<file path="config.mk">
export PLATFORM = ihp-sg13g2
export DESIGN_NAME = intr_take
export DESIGN_NICKNAME = d
export VERILOG_FILES = /design/src/rtl/intr_pkg.sv /design/src/rtl/intr_prio_enc.sv /design/src/rtl/intr_take.sv
export SDC_FILE = /design/constraint.sdc
export NUM_CORES = 1
export LEC_CHECK = 0
export ABC_AREA = 1
export BUFFER_PORTS_ARGS = -buffer_cell sg13g2_buf_4
export CORE_MARGIN = 20
export CORE_UTILIZATION = 30
export CTS_CLUSTER_SIZE = 6
export DETAILED_ROUTE_END_ITERATION = 12
export GPL_TIMING_DRIVEN = 0
export PLACE_DENSITY = 0.65
export SYNTH_ARGS = -nofsm -noshare
export SYNTH_HDL_FRONTEND = slang
export SYNTH_SLANG_ARGS = --single-unit
export TNS_END_PERCENT = 100
</file>
<file path="constraint.sdc">
create_clock -name clk -period 1 [get_ports clk]
set_clock_uncertainty 0.1 [all_clocks]
set_input_delay 0.15 -clock clk [delete_from_list [all_inputs] [get_ports clk]]
set_output_delay 0.15 -clock clk [all_outputs]
set_load 0.01 [all_outputs]
</file>
<file path="src/rtl/intr_pkg.sv">
// Shared types and constants for the CPU-side interrupt take logic.
package intr_pkg;

   typedef enum logic [2:0] {
      IDLE    = 3'd0,
      SYNC    = 3'd1,
      READ    = 3'd2,
      DECIDE  = 3'd3,
      TAKE    = 3'd4,
      HANDLER = 3'd5
   } intr_state_e;

   localparam logic [3:0] PEND_ADDR_DEF = 4'h0;

   // Source indices as wired on the interrupt controller; bit 0 wins
   localparam int unsigned SRC_UART  = 0;
   localparam int unsigned SRC_CLOCK = 1;
   localparam int unsigned SRC_TIMER = 2;
   localparam int unsigned SRC_SWI   = 3;
   localparam int unsigned SRC_SD    = 4;

endpackage

</file>
<file path="src/rtl/intr_prio_enc.sv">
// Lowest-set-bit priority encoder: bit 0 has the highest priority.
module intr_prio_enc #(
   parameter int N  = 5,
   parameter int IW = 3
) (
   input  logic [N-1:0]  vec_i,
   output logic [IW-1:0] idx_o,
   output logic          any_o
);

   always_comb begin
      idx_o = '0;
      any_o = |vec_i;
      // Walk downward so the lowest set bit is the last one written
      for (int i = N - 1; i >= 0; i--) begin
         if (vec_i[i]) idx_o = IW'(i);
      end
   end

endmodule

</file>
<file path="src/rtl/intr_take.sv">
// Waits for an instruction boundary, reads the pending register over io,
// and requests a trap to the vector of the highest-priority pending source.
module intr_take
   import intr_pkg::*;
#(
   parameter int          NSRC       = 5,
   parameter logic [3:0]  PEND_ADDR  = PEND_ADDR_DEF,
   parameter logic [15:0] VEC_BASE   = 16'h0010,
   parameter int          VEC_SHIFT  = 2,
   parameter int          IO_TIMEOUT = 15
) (
   input  logic        clk,
   input  logic        reset,
   input  logic        interrupt,
   input  logic        insn_boundary,
   input  logic        ie_write,
   input  logic        ie_wdata,
   input  logic        rti,
   input  logic        trap_ack,
   output logic        io_req,
   output logic [3:0]  io_addr,
   input  logic [15:0] io_rdata,
   input  logic        io_ack,
   output logic        take,
   output logic [2:0]  cause,
   output logic [15:0] vector,
   output logic        ie,
   output logic        in_handler,
   output logic        io_err
);

   localparam int TW = $clog2(IO_TIMEOUT + 1);
   localparam logic [TW-1:0] TMO_MAX = TW'(IO_TIMEOUT);

   intr_state_e     state_q, state_d;
   logic [TW-1:0]   tmo_q, tmo_d;
   logic [NSRC-1:0] pend_q, pend_d;
   logic [2:0]      cause_q, cause_d;
   logic            ie_q, ie_d;
   logic            prev_ie_q, prev_ie_d;
   logic            io_err_q, io_err_d;

   logic [2:0]      enc_idx;
   logic            enc_any;
   logic            unused_rdata;

   assign unused_rdata = ^io_rdata;

   intr_prio_enc #(.N(NSRC), .IW(3)) u_enc (
      .vec_i (pend_q),
      .idx_o (enc_idx),
      .any_o (enc_any)
   );

   always_comb begin
      state_d   = state_q;
      tmo_d     = tmo_q;
      pend_d    = pend_q;
      cause_d   = cause_q;
      io_err_d  = 1'b0;
      ie_d      = ie_q;
      prev_ie_d = prev_ie_q;

      case (state_q)
         IDLE:    if (interrupt && ie_q) state_d = SYNC;
         SYNC: begin
            if (!interrupt || !ie_q) begin
               state_d = IDLE;
            end else if (insn_boundary) begin
               state_d = READ;
               tmo_d   = '0;
            end
         end
         READ: begin
            // An ack on the last allowed cycle still counts
            if (io_ack) begin
               pend_d  = io_rdata[NSRC-1:0];
               state_d = DECIDE;
            end else if (tmo_q == TMO_MAX) begin
               io_err_d = 1'b1;
               state_d  = IDLE;
            end else begin
               tmo_d = tmo_q + 1'b1;
            end
         end
         DECIDE: begin
            if (enc_any) begin
               cause_d = enc_idx;
               state_d = TAKE;
            end else begin
               state_d = IDLE;
            end
         end
         TAKE:    if (trap_ack) state_d = HANDLER;
         HANDLER: if (rti) state_d = IDLE;
         default: state_d = IDLE;
      endcase

      if (rti && state_q == HANDLER) begin
         ie_d = prev_ie_q;
      end else if (trap_ack && state_q == TAKE) begin
         prev_ie_d = ie_q;
         ie_d      = 1'b0;
      end else if (ie_write) begin
         ie_d = ie_wdata;
      end
   end

   always_ff @(posedge clk) begin
      if (reset) begin
         state_q   <= IDLE;
         tmo_q     <= '0;
         pend_q    <= '0;
         cause_q   <= '0;
         ie_q      <= 1'b0;
         prev_ie_q <= 1'b0;
         io_err_q  <= 1'b0;
      end else begin
         state_q   <= state_d;
         tmo_q     <= tmo_d;
         pend_q    <= pend_d;
         cause_q   <= cause_d;
         ie_q      <= ie_d;
         prev_ie_q <= prev_ie_d;
         io_err_q  <= io_err_d;
      end
   end

   assign io_req     = (state_q == READ);
   assign io_addr    = io_req ? PEND_ADDR : 4'h0;
   assign take       = (state_q == TAKE);
   assign in_handler = (state_q == HANDLER);
   assign cause      = cause_q;
   assign vector     = VEC_BASE + (16'(cause_q) << VEC_SHIFT);
   assign ie         = ie_q;
   assign io_err     = io_err_q;

endmodule

</file>
### Yosys cells after proc, flatten, opt, wreduce, memory -nomap -nowiden

Cells that the tools add are included.

| word-level totals | value |
|---|---|
| bits in read-only memories | 0 |
| memories | 0 |
| latch bits | 0 |
| flip-flop bits (word level) | 18 |
| memory bits (writable) | 0 |

| operators by class | value |
|---|---|
| div/mod/pow operators | 0 |
| bitwise gates (word level) | 2 |
| shift operators | 0 |
| $add $sub $neg | 2 |
| equality and inequality tests | 15 |
| magnitude comparators | 0 |
| mux-type cells | 23 |
| reduce and logical (&&, ||, !) cells | 16 |
| multiply operators | 0 |

Operators with widths:

| kind | number |
|---|---|
| 3-bit two-way mux | 13 |
| 3-bit one-hot mux with 6 select lines | 1 |
| 4-bit two-way mux | 4 |
| 2-bit inequality test, second input constant | 7 |
| 5-bit AND reduction | 2 |
| 4-bit one-hot mux with 2 select lines | 1 |
| 5-bit by 5-bit adder with 6-bit output, first input constant | 1 |
| 3-bit by 2-bit equality test with 1-bit output, second input constant | 2 |
| 3-bit equality test, second input constant | 2 |
| 2-bit AND reduction | 3 |
| 5-bit OR reduction | 1 |
| 4-bit by 1-bit adder with 4-bit output, second input constant | 1 |
| 4-bit equality test, second input constant | 1 |
| 1-bit two-way mux | 4 |
| 3-bit by 1-bit equality test with 1-bit output, second input constant | 1 |
| 1-bit logical AND | 3 |
| 3-bit logical NOT | 1 |
| 3-bit by 1-bit inequality test with 1-bit output, second input constant | 1 |
| 3-bit inequality test, second input constant | 1 |
| 3-bit nonzero test | 1 |
| 3-bit OR reduction | 1 |
| 1-bit logical NOT | 2 |
| 1-bit inverter | 2 |
| 2-bit nonzero test | 1 |
| 1-bit logical OR | 1 |

### Logic depth before layout (Yosys ltp)

Gate-level depths: netlist of run 1.

| depth | value |
|---|---|
| depth in word-level cells | 5 |
| mapped depth | 9 |
| gate-level depth less buffers | 9 |

### Cells and area by module

A second synthesis of run 1 with hierarchy kept.

| second synthesis, totals | value |
|---|---|
| cell total of the unflattened synthesis | 157 |
| area, all modules | 2,024.8 sq um |

By module, submodules not included:

| module | times used | cells an instance | area an instance (sq um) | seq. area each (sq um) |
|---|---|---|---|---|
| intr_take | 1 | 146 | 1,934.1 | 881.8 |
| intr_prio_enc | 1 | 11 | 90.7 | 0.0 |

### Worst setup path before layout of run 1

OpenSTA, ideal clock, no wires.

| timing | value |
|---|---|
| path type | reg-to-reg |
| start | register state_q[2] |
| end | register pend_q[3] |
| arrival time | 0.743 ns |
| library setup time | 0.123 ns |
| buffers on the path | 0 |
| setup slack | 0.035 ns |
| stages on the path, launching flop included | 9 |
| required time | 0.777 ns |
| cell sequence | dfrbpq_1 -> inv_4 -> nand2_2 -> nor2_2 -> inv_2 -> nor2_2 -> inv_4 -> o21ai_1 -> a21oi_1 |

| on the way | value |
|---|---|
| cells in the longest elaborated chain, start to end | 2 |

RTL lines:

| what | line | RTL |
|---|---|---|
| from (decl) | intr_take.sv:35 | `intr_state_e state_q, state_d;` |
| from (signal assigned) | intr_take.sv:119 | `state_q <= state_d;` |
| 3-bit by 2-bit equality test with 1-bit output | - |  |
| via io_req | intr_take.sv:20 | `output logic io_req,` |
| 2-bit AND reduction (no source line) | - |  |
| to (signal assigned) | intr_take.sv:121 | `pend_q <= pend_d;` |
| to (decl) | intr_take.sv:37 | `logic [NSRC-1:0] pend_q, pend_d;` |

The timed path passes the listed nets, and every way through them passes these cells.
A chain may end at the register's enable or synchronous reset.

### Worst setup path in the final report of run 1

| timing | value |
|---|---|
| start | register state_q[2] |
| end | register state_q[2] |

| on the way | value |
|---|---|
| cells in the longest elaborated chain, start to end | 3 |
| elaborated cells on any way between the ends | 13 |

RTL lines:

| what | line | RTL |
|---|---|---|
| 3-bit by 2-bit equality test with 1-bit output, or another cell as far along | intr_take.sv:64 | `case (state_q)` |
| 3-bit by 1-bit inequality test with 1-bit output (no source line), or another cell as far along | - |  |
| 5-bit AND reduction (no source line) | - |  |

Parallel ways exist; a longest one is shown, timed or not.

==> results of run 1 <==
-- cells in the mapped netlist --
cell       n  share of area
xnor2_1    1         0.0072
buf_1     19          0.069
inv_1     13          0.035
nand2_2    5          0.027
nor3_1     3          0.014
inv_4      2          0.011
dfrbpq_1  18           0.44
tiehi      1         0.0036
a22oi_1    1         0.0054
nand4_1    1         0.0054
tielo      1         0.0036
o21ai_1   10          0.045
nor2_2     6          0.033
nand2_1   21          0.076
nand3_1    9          0.041
nand2b_1   2         0.0091
nor2_1    15          0.054
inv_2      3          0.011
nor3_2     1         0.0082
nor2b_1    4          0.018
a221oi_1   1         0.0072
a21oi_1   14          0.063
nor4_1     1         0.0054
buf_4      1         0.0072
-- per-layer routing --
layer	GRT usage	part of all wire	vias up
Metal4	0.00294	0.019	0
Metal3	0.0708	0.45	13
Metal1	-	-	614
Metal2	0.101	0.53	402
Metal5	0	0	-
-- state kept, by name, indices dropped and copies added (netlist names) --
| signal | flops |
|---|---|
| state_q | 3 |
| ie | 1 |
| pend_q | 5 |
| tmo_q | 4 |
| cause | 3 |
| prev_ie_q | 1 |
| io_err | 1 |
-- power groups by stage --
| stage | clock network, mW | logic, mW | registers, mW |
|---|---|---|---|
| CTS | 0.378 | 0.707 | 1.20 |
| detailed placement | 0 | 0.541 | 1.20 |
| global placement | 0 | 0.535 | 1.20 |
| global route | 0.412 | 0.840 | 1.21 |
| floorplan | 0 | 0.380 | 1.19 |
| finish | 0.366 | 0.737 | 1.20 |
-- worst max-delay path: cells and delay by family, from the launching register on --
kind | cells | cell delay, ns
and+or+nand+nor | 7 | 0.39
buffers and inverters | 3 | 0.24
DFF | 1 | 0.21
-- logic make-up (layout without fill, tap and decap cells) --
logic type	after synthesis	in the layout	synth area share
other	2	34	0.00725
XOR/XNOR	1	1	0.00725
buffers and inverters	38	88	0.133
AND/OR/NAND/NOR	68	68	0.291
AO/OA/AOI/OAI	26	26	0.121
flip-flops	18	18	0.440
-- layout make-up --
type | count | area (um2) | share of cell area
clock inverters | 2 | 10.9 | 0.00369
repair buffers | 43 | 535 | 0.182
clock buffers | 5 | 72.6 | 0.0246
inverters | 18 | 116 | 0.0394
flip-flops and latches | 18 | 893 | 0.303
plain buffers | 20 | 152 | 0.0517
tie cells | 34 | 247 | 0.0837
multi-input cells | 95 | 920 | 0.312
-- final timing paths --
check	from	endpoint	cells past startpoint
worst min-delay path	io_ack	io_err	2
worst max-delay path	state_q[2]	state_q[2]	10
worst max register to register	state_q[2]	state_q[2]	10
worst min register to register	prev_ie_q	ie	2
-- what timing repair did --
action / in CTS / in global routing
resized for setup: 24 / 10
pin swaps: 7 / 4
endpoints found under the setup margin: 19 / 18
setup buffers: 13 / 3
-- stage by stage --
stage | std cells | setup TNS, ns | hold slack [ns] | cell area (um2)
6_report | 235 | -0.192 | 0.00443 | 2950
5_1_grt | 235 | -1.35 | 0.000927 | 2950
4_1_cts | 232 | -0.163 | 0.000695 | 2890
3_5_place_dp | 212 | -1.47 | 0.186 | 2610
3_3_place_gp | 210 | -0.703 | 0.186 | 2600
2_1_floorplan | 185 | 0 | 0.103 | 2240
==> impl_results.md, run 1 <==
* Worst VDD drop at 5.01 mV
* Worst slew pin tran at 0.199 ns
* Largest net degree at the start of global routing at 9
* Synthesized instance count at 153
* Fin util at 0.480
* Mapped cell area at 2000 um2
* Starting Density at 0.327
* Final hold viol count at 0
* WL Metal4 at 80 um
* Tot GR Track Use at 0.0428
* Worst setup EP type: flop
* Most common cell after layout, fill and taps aside: buf_4
* Fin. max-slew vios at 0
* Placement Setup Slack at -0.227 ns
* DRT Pass-1 Iters at 4
* Setup CP Type: flop to flop
* Clock Path Buffers at 2
* First-pass GRT wire length at 6.79 mm
* Nets@finish at 260
* PortBufs at 25
* Area Growth Syn to Fin at 47.1%
* Die W at 122 um
* Share of post-route cells with drive strength above 1 at 0.340
* Total I/O pin count at 53
* Vias in the first global route at between 1,000 and 1,500
* Die ar. at 14,800 um2
* Distinct cells, synth at 24
* Worst EP arrival at 1.02 ns
* Internal power at 1.66 mW
* DRC at 0
* # clock sinks at 18
* Worst Setup Start Kind: flop
* Initial DRC count at 60
* Worst Path Max Fanout at 5
* Routed Antenna Nets at 0
* Routed len/inst at approximately 18 um
* NetSw at 0.640 mW
* Diodes inserted at 0
* Detail Route Metal3 WL at 1.90 mm
* Comb pwr share at 0.320
* CP max stage delay at 0.21 ns
* Num tapcells at 0
* Failing checks: setup timing
* Seq/Total Area, Yosys at 0.440
* CTS buffer count at 5
* Clock latency on the worst-skew pair at 0.19 ns
* Yosys reg bits at 18
* RD Place Congestion at 0.509
* Slowest CP cell: dfrbpq_2
* MaxCap Viol Count at 0
* Initial antenna violation count at 0
* Drt via density at 4.38
* Leak Pwr at 210 nW
* Status: finished, violations left
* Via count at about 1,000
* Final WS setup at -0.0402 ns
* Crit share post-route at 1.04
* Clk network pwr share at 0.159
* Sequential share of power at 0.521
* Relative slew slack at 0.920
* DRT Metal2 WL at 2.24 mm
* Clock Tree Root: buf_4
* Sw frac at 0.278
* RSZ-0062 raised after global routing: true
* CTS tree: built
* Hold Path Class: input port to flop
* Die H at roughly 120 um
* # fillers at about 400
* Flop2flop setup slack at -0.04 ns
* Hold Buf Count CTS at 0
* Worst-path clk slew at ~0.040 ns
* Post-layout min period at 1.04 ns
* PwrDens at 782 nW/um2
* Core ar. at 6130 um2
* Crit-path cells: inv_4, nand2_2, buf_2, nor3_2, nand2_2, nand3_1, buf_4, nand2_2, nand2_2, nor2_2
* Syn avg cell area at about 13 um2
* Fmax at 0.961 GHz
* Gr ovfl total at 0
* H-Tree Depth at 2
* Warnings, synthesis at 1
* Setup-failing EPs final at 9
* Most frequent cells in the layout: buf_4, buf_1, tiehi, tielo
* # rows at 20
* Dpl hpwl at 3.25 mm
* Worst EP required at between 0.9 and 1 ns
* Total chip power at 2.30 mW
* Routed wire length at 4.22 mm
* Most used cell, CP: nand2_2
* Max-fanout violation count at 0
(Power assumes the default switching activity.)
==> inputs of run 2 (changes only) <==
--- a/config.mk
+++ b/config.mk
@@ -7,13 +7,13 @@
 export LEC_CHECK = 0
 export ABC_AREA = 1
 export BUFFER_PORTS_ARGS = -buffer_cell sg13g2_buf_4
-export CORE_MARGIN = 20
 export CORE_UTILIZATION = 30
 export CTS_CLUSTER_SIZE = 6
 export DETAILED_ROUTE_END_ITERATION = 12
 export GPL_TIMING_DRIVEN = 0
-export PLACE_DENSITY = 0.65
+export PLACE_DENSITY = 0.64
 export SYNTH_ARGS = -nofsm -noshare
 export SYNTH_HDL_FRONTEND = slang
+export SYNTH_HIERARCHICAL = 1
 export SYNTH_SLANG_ARGS = --single-unit
 export TNS_END_PERCENT = 100
==> impl_results.md, run 2 <==
* Status: finished, violations left
* Failing checks: setup timing
* Routed wire length at 4.27 mm
* Fin. max-slew vios at 0
* PwrDens at 794 nW/um2
* Tot GR Track Use at 0.0433
* Clk network pwr share at 0.149
* Worst-path clk slew at 0.04 ns
* CP delay by family, top: simple AND/OR/NAND/NOR gates
* Commonest cells post-synth: inv_1, nand2_1, buf_1
* Gr ovfl total at 0
* Clock Path Buffers at 2
* Setup-failing EPs final at 12
* PortBufs at 25
* MaxCap Viol Count at 0
* Distinct cells, synth at 25
* Largest net degree at the start of global routing at 9
* Seq/Total Area, Yosys at 0.435
* Leak Pwr at 227 nW
* Worst Path Buf+Inv at 2
* Setup TNS Final at -0.420 ns
* Total I/O pin count at 53
* Final hold viol count at 0
* Die H at about 120 um
* Nets@finish at 274
* Worst VDD drop at 6.61 mV
* Top post-synthesis cells by area: dfrbpq_1, nand2_1, buf_1
* Dominant synthesized flop cell: dfrbpq_1
* NetSw at 0.669 mW
* DRC at 0
* Max reg flops at 5
* RD Place Congestion at 0.474
* Total chip power at ~2.4 mW
* # rows at 21
* Worst EP arrival at 1.05 ns
* Die ar. at 13,700 um2
* Most used cell, CP: nand2_2
* Top Registers: pend_q x5, tmo_q x4
* DP Cell Count at 216
* # clock sinks at 18
* Most frequent cells in the layout: buf_1, buf_4, inv_1, tiehi, tielo
* Mapped cell area at 2020 um2
* Core ar. at 6480 um2
* Dpl hpwl at 3.17 mm
* Worst slew pin tran at 0.178 ns
* Most common cell after layout, fill and taps aside: buf_1
* Warnings, synthesis at 4
* Yosys reg bits at 18
* Placement Setup Slack at -0.259 ns
* Internal power at 1.78 mW
* Via count at 1,083
* Share of the synthesized area in the top cell type at 0.435
* Routed len/inst at 17.1 um
* Relative slew slack at 0.929
* Area Growth Syn to Fin at 52.4%
* Setup CP Type: flop to flop
* Post-layout min period at roughly 1.1 ns
* RSZ-0062 raised after global routing: true
* Hold Path Class: input port to flop
* Initial DRC count at 64
* Starting Density at 0.313
* Sequential share of power at 0.489
* Clock latency on the worst-skew pair at between 0.15 and 0.2 ns
* Sw frac at 0.273
* Worst setup EP type: flop
* CTS tree: built
* H-Tree Depth at 2
* Initial antenna violation count at 0
* Area leader, netlist: dfrbpq_1
* Synthesized instance count at around 160
* Max-fanout violation count at 0
* Vias in the first global route at around 1,100
* Drt via density at between 4 and 5
* Comb pwr share at 0.362
* Worst Path Max Fanout at 6
* Slowest CP cell: dfrbpq_2
* CP max stage delay at 0.21 ns
* Finished Layout Cells at 249
* DRT Pass-1 Iters at 4
* Syn avg cell area at around 13 um2
* Share of post-route cells with drive strength above 1 at 0.309
* Most flop-heavy register: pend_q
* Die W at between 100 and 150 um
* Crit-path cells: inv_4, nand2_2, buf_8, nor3_2, nand2_2, nand2_2, a21oi_1, nor2_1
* Num tapcells at 0
* First-pass GRT wire length at 6.37 mm
* Clock Tree Root: buf_4
* Worst EP required at approximately 0.97 ns
* Diodes inserted at 0
* Final WS setup at -0.0762 ns
* Crit share post-route at 1.08
* Fmax at 0.929 GHz
* CTS buffer count at 5
* Routed Antenna Nets at 0
* Worst Setup Start Kind: flop
run 2: cells by family after synthesis:
family / after synthesis / synth area share
AND/OR/NAND/NOR: 64 / 0.275
buffers and inverters: 45 / 0.156
AO/OA/AOI/OAI: 28 / 0.126
flip-flops: 18 / 0.435
other: 2 / 0.00717
run 2: what timing repair did:
item | in CTS | in global routing
gates resized for setup | 21 | 14
setup endpoints to repair | 15 | 18
hold endpoints to repair | 2 | 1
hold buffers | 1 | 1
pin swaps | 7 | 11
setup buffers | 18 | 7
cloned | 0 | 0
run 2: cell type report:
class / count / area [um2]
plain buffers: 21 / 176
clock buffers: 5 / 72.6
tie cells: 34 / 247
inverters: 24 / 142
flip-flops and latches: 18 / 891
fillers: 416 / 3390
multi-input cells: 92 / 862
repair buffers: 53 / 686
clock inverters: 2 / 10.9
run 2: per-stage QoR:
step           cell area [um2]  hold slack [ns]   util
6_report                  3090           0.0215  0.476
5_1_grt                   3090           0.0134  0.476
4_1_cts                   2960          0.00209  0.457
3_5_place_dp              2630            0.182  0.407
3_3_place_gp              2620            0.185  0.404
2_1_floorplan             2260            0.109      -
run 2: final timing paths:
path | from | end | slack, ns | cells after the start
worst max-delay path | state_q[2] | tmo_q[2] | -0.08 | 8
worst min-delay path | io_rdata[1] | pend_q[1] | 0.02 | 3
worst max register to register | state_q[2] | tmo_q[2] | -0.08 | 8
worst min register to register | tmo_q[1] | tmo_q[1] | 0.19 | 2
run 2: power groups by stage:
stage	Combinational (mW)	Sequential, mW	Clock [mW]
finish	0.887	1.20	0.365
global route	0.981	1.21	0.410
floorplan	0.428	1.19	0
global placement	0.589	1.20	0
CTS	0.777	1.20	0.375
detailed placement	0.604	1.21	0
run 2: worst register-to-register path: stages, from the launching register on:
cell and delay [ns]:
dfrbpq_2 0.21, inv_4 0.03, nand2_2 0.07, buf_8 0.09, nor3_2 0.10, nand2_2 0.10, nand2_2 0.09, a21oi_1 0.09
nor2_1 0.07
run 2: layer usage:
layer,vias to the layer above,global-route usage,wire length [um]
Metal1,635,-,-
Metal2,431,0.117,2580
Metal3,17,0.0630,1670
Metal4,0,0,27
Metal5,-,0,0
==> inputs of run 3 (changes only) <==
--- a/config.mk
+++ b/config.mk
@@ -7,6 +7,7 @@
 export LEC_CHECK = 0
 export ABC_AREA = 1
 export BUFFER_PORTS_ARGS = -buffer_cell sg13g2_buf_4
+export CORE_MARGIN = 17
 export CORE_UTILIZATION = 30
 export CTS_CLUSTER_SIZE = 6
 export DETAILED_ROUTE_END_ITERATION = 12
==> impl_results.md, run 3 (synthesis results as in run 2) <==
* Status: finished, violations left
* Failing checks: setup timing
* Fmax at just over 0.9 GHz
* Clock latency on the worst-skew pair at 0.19 ns
* Num tapcells at 0
* Routed Antenna Nets at 0
* Die ar. at 13,500 um2
* R2r endpoint: tmo_q[2]
* Fin area at 3230 um2
* Crit-path cells: inv_4, buf_1, buf_8, nor3_2, buf_4
* Flop2flop setup slack at -0.07 ns
* Die H at 116 um
* Drt via density at approximately 4.3
* Total I/O pin count at 53
* Slowest CP cell: dfrbpq_2
* FF-to-FF Start: state_q[0]
* Routed len/inst at 16.8 um
* # clock sinks at 18
* Vias in the first global route at 1,083
* Worst Setup Start Kind: flop
* Initial DRC count at 70
* Clock Path Buffers at 2
* Worst EP required at 0.75 ns
* Total chip power at 2.49 mW
* RSZ-0062 raised after global routing: true
* Tot GR Track Use at 0.0446
* R2r worst-path depth at 8
* Dpl hpwl at ~3.1 mm
* Largest net degree at the start of global routing at 9
* PwrDens at 770 nW/um2
* Nets@finish at around 290
* Core ar. at ~6500 um2
* Relative slew slack at 0.922
* DRT Pass-1 Iters at 4
* Worst-path clk slew at 0.04 ns
* Max reg flops at 5
* Via count at about 1,100
* Worst setup EP type: output pin
* Area Growth Syn to Fin at 59.6%
* Gr ovfl total at 0
* Setup-failing EPs final at 16
* CTS tree: built
* Fin. max-slew vios at 0
* Crit share post-route at 1.08
* Die W at 116 um
* CP max stage delay at 0.20 ns
* Hold Path Class: input port to flop
* Worst VDD drop at between 7 and 8 mV
* PortBufs at 25
* Starting Density at 0.313
* First-pass GRT wire length at 6.67 mm
* Hold Crit Start: io_rdata[3]
* Initial antenna violation count at 0
* Hold EP: pend_q[3]
* DRC at 0
* Clock Tree Root: buf_4
* Hold Path Stages at 3
* CTS buffer count at 5
* Most flop-heavy register: pend_q
* Setup CP Type: flop to output pin
* Final hold viol count at 0
* Placed Area at 2630 um2
* Max-fanout violation count at 0
* H-Tree Depth at 2
* Most common cell after layout, fill and taps aside: buf_1
* Post-layout min period at between 1 and 1.5 ns
* Leak Pwr at between 200 and 250 nW
* MaxCap Viol Count at 0
* Routed wire length at ~4.4 mm
* Worst EP arrival at 0.83 ns
* Final WS setup at -0.0800 ns
* RD Place Congestion at 0.480
* Top Registers: pend_q x5, tmo_q x4
* # rows at 21
* Share of post-route cells with drive strength above 1 at 0.312
* Most frequent cells in the layout: buf_1, buf_4, inv_1, tiehi, nand2_1
* Worst slew pin tran at 0.197 ns
* Diodes inserted at 0
* Worst Path Max Fanout at 3
[run 3: changes by cell type in the layout (fill, tap and decap cells not counted), moves of 3 or more]
cell / previous run / this run
nor2_1: 12 / 9
buf_1: 35 / 48
nor2_2: 8 / 11
nand2_1: 14 / 17
nand2_2: 12 / 9
[run 3: worst max-delay path, delay by kind of cell, from the launching register on]
family        cells  cell delay (ns)
flops             1             0.20
simple gates      1             0.13
buf+inv           4             0.32
[run 3: how the worst max path moves through the flow]
stage	startpoint	endpoint	slack, ns	cells past startpoint
3_3_place_gp	state_q[0]	tmo_q[2]	-0.07	8
2_1_floorplan	state_q[2]	pend_q[3]	0.04	8
6_report	state_q[2]	take	-0.08	5
4_1_cts	state_q[2]	tmo_q[0]	-0.04	8
3_5_place_dp	state_q[2]	pend_q[1]	-0.26	9
5_1_grt	state_q[2]	tmo_q[2]	-0.16	9
[run 3: cell type report]
class,count,area (um2)
repair buffers,67,797
inverters,24,142
tie cells,34,247
fillers,431,3250
multi-input cells,92,895
plain buffers,21,176
flip-flops and latches,18,893
clock inverters,2,10.9
clock buffers,5,72.6
[run 3: layer usage]
metal / GRT usage / wire (um)
Metal2: 0.118 / 2650
Metal3: 0.0671 / 1730
Metal4: 0 / 28
Metal5: 0 / 0
[run 3: power breakdown]
part	total, mW	internal (mW)	switching, mW
logic	0.930	0.470	0.460
registers	1.20	1.13	0.0674
clock network	0.358	0.190	0.169
total	2.49	1.79	0.696
[run 3: what timing repair did]
item / in CTS / in global routing
setup buffers: 19 / 21
pin swaps: 13 / 15
endpoints found under the setup margin: 16 / 20
hold buffers: 1 / 2
endpoints found under the hold margin: 1 / 1
resized for setup: 18 / 19
[run 3: per-stage QoR]
stage	instances	hold slack [ns]	utilization	setup TNS, ns	setup WS [ns]
finish	263	0.0241	0.499	-0.782	-0.0800
global route	263	0.0172	0.499	-2.09	-0.163
global placement	214	0.185	0.404	-0.583	-0.0725
CTS	242	0.00505	0.457	-0.323	-0.0434
detailed placement	216	0.179	0.407	-1.60	-0.260
floorplan	189	0.109	-	0	0.0397
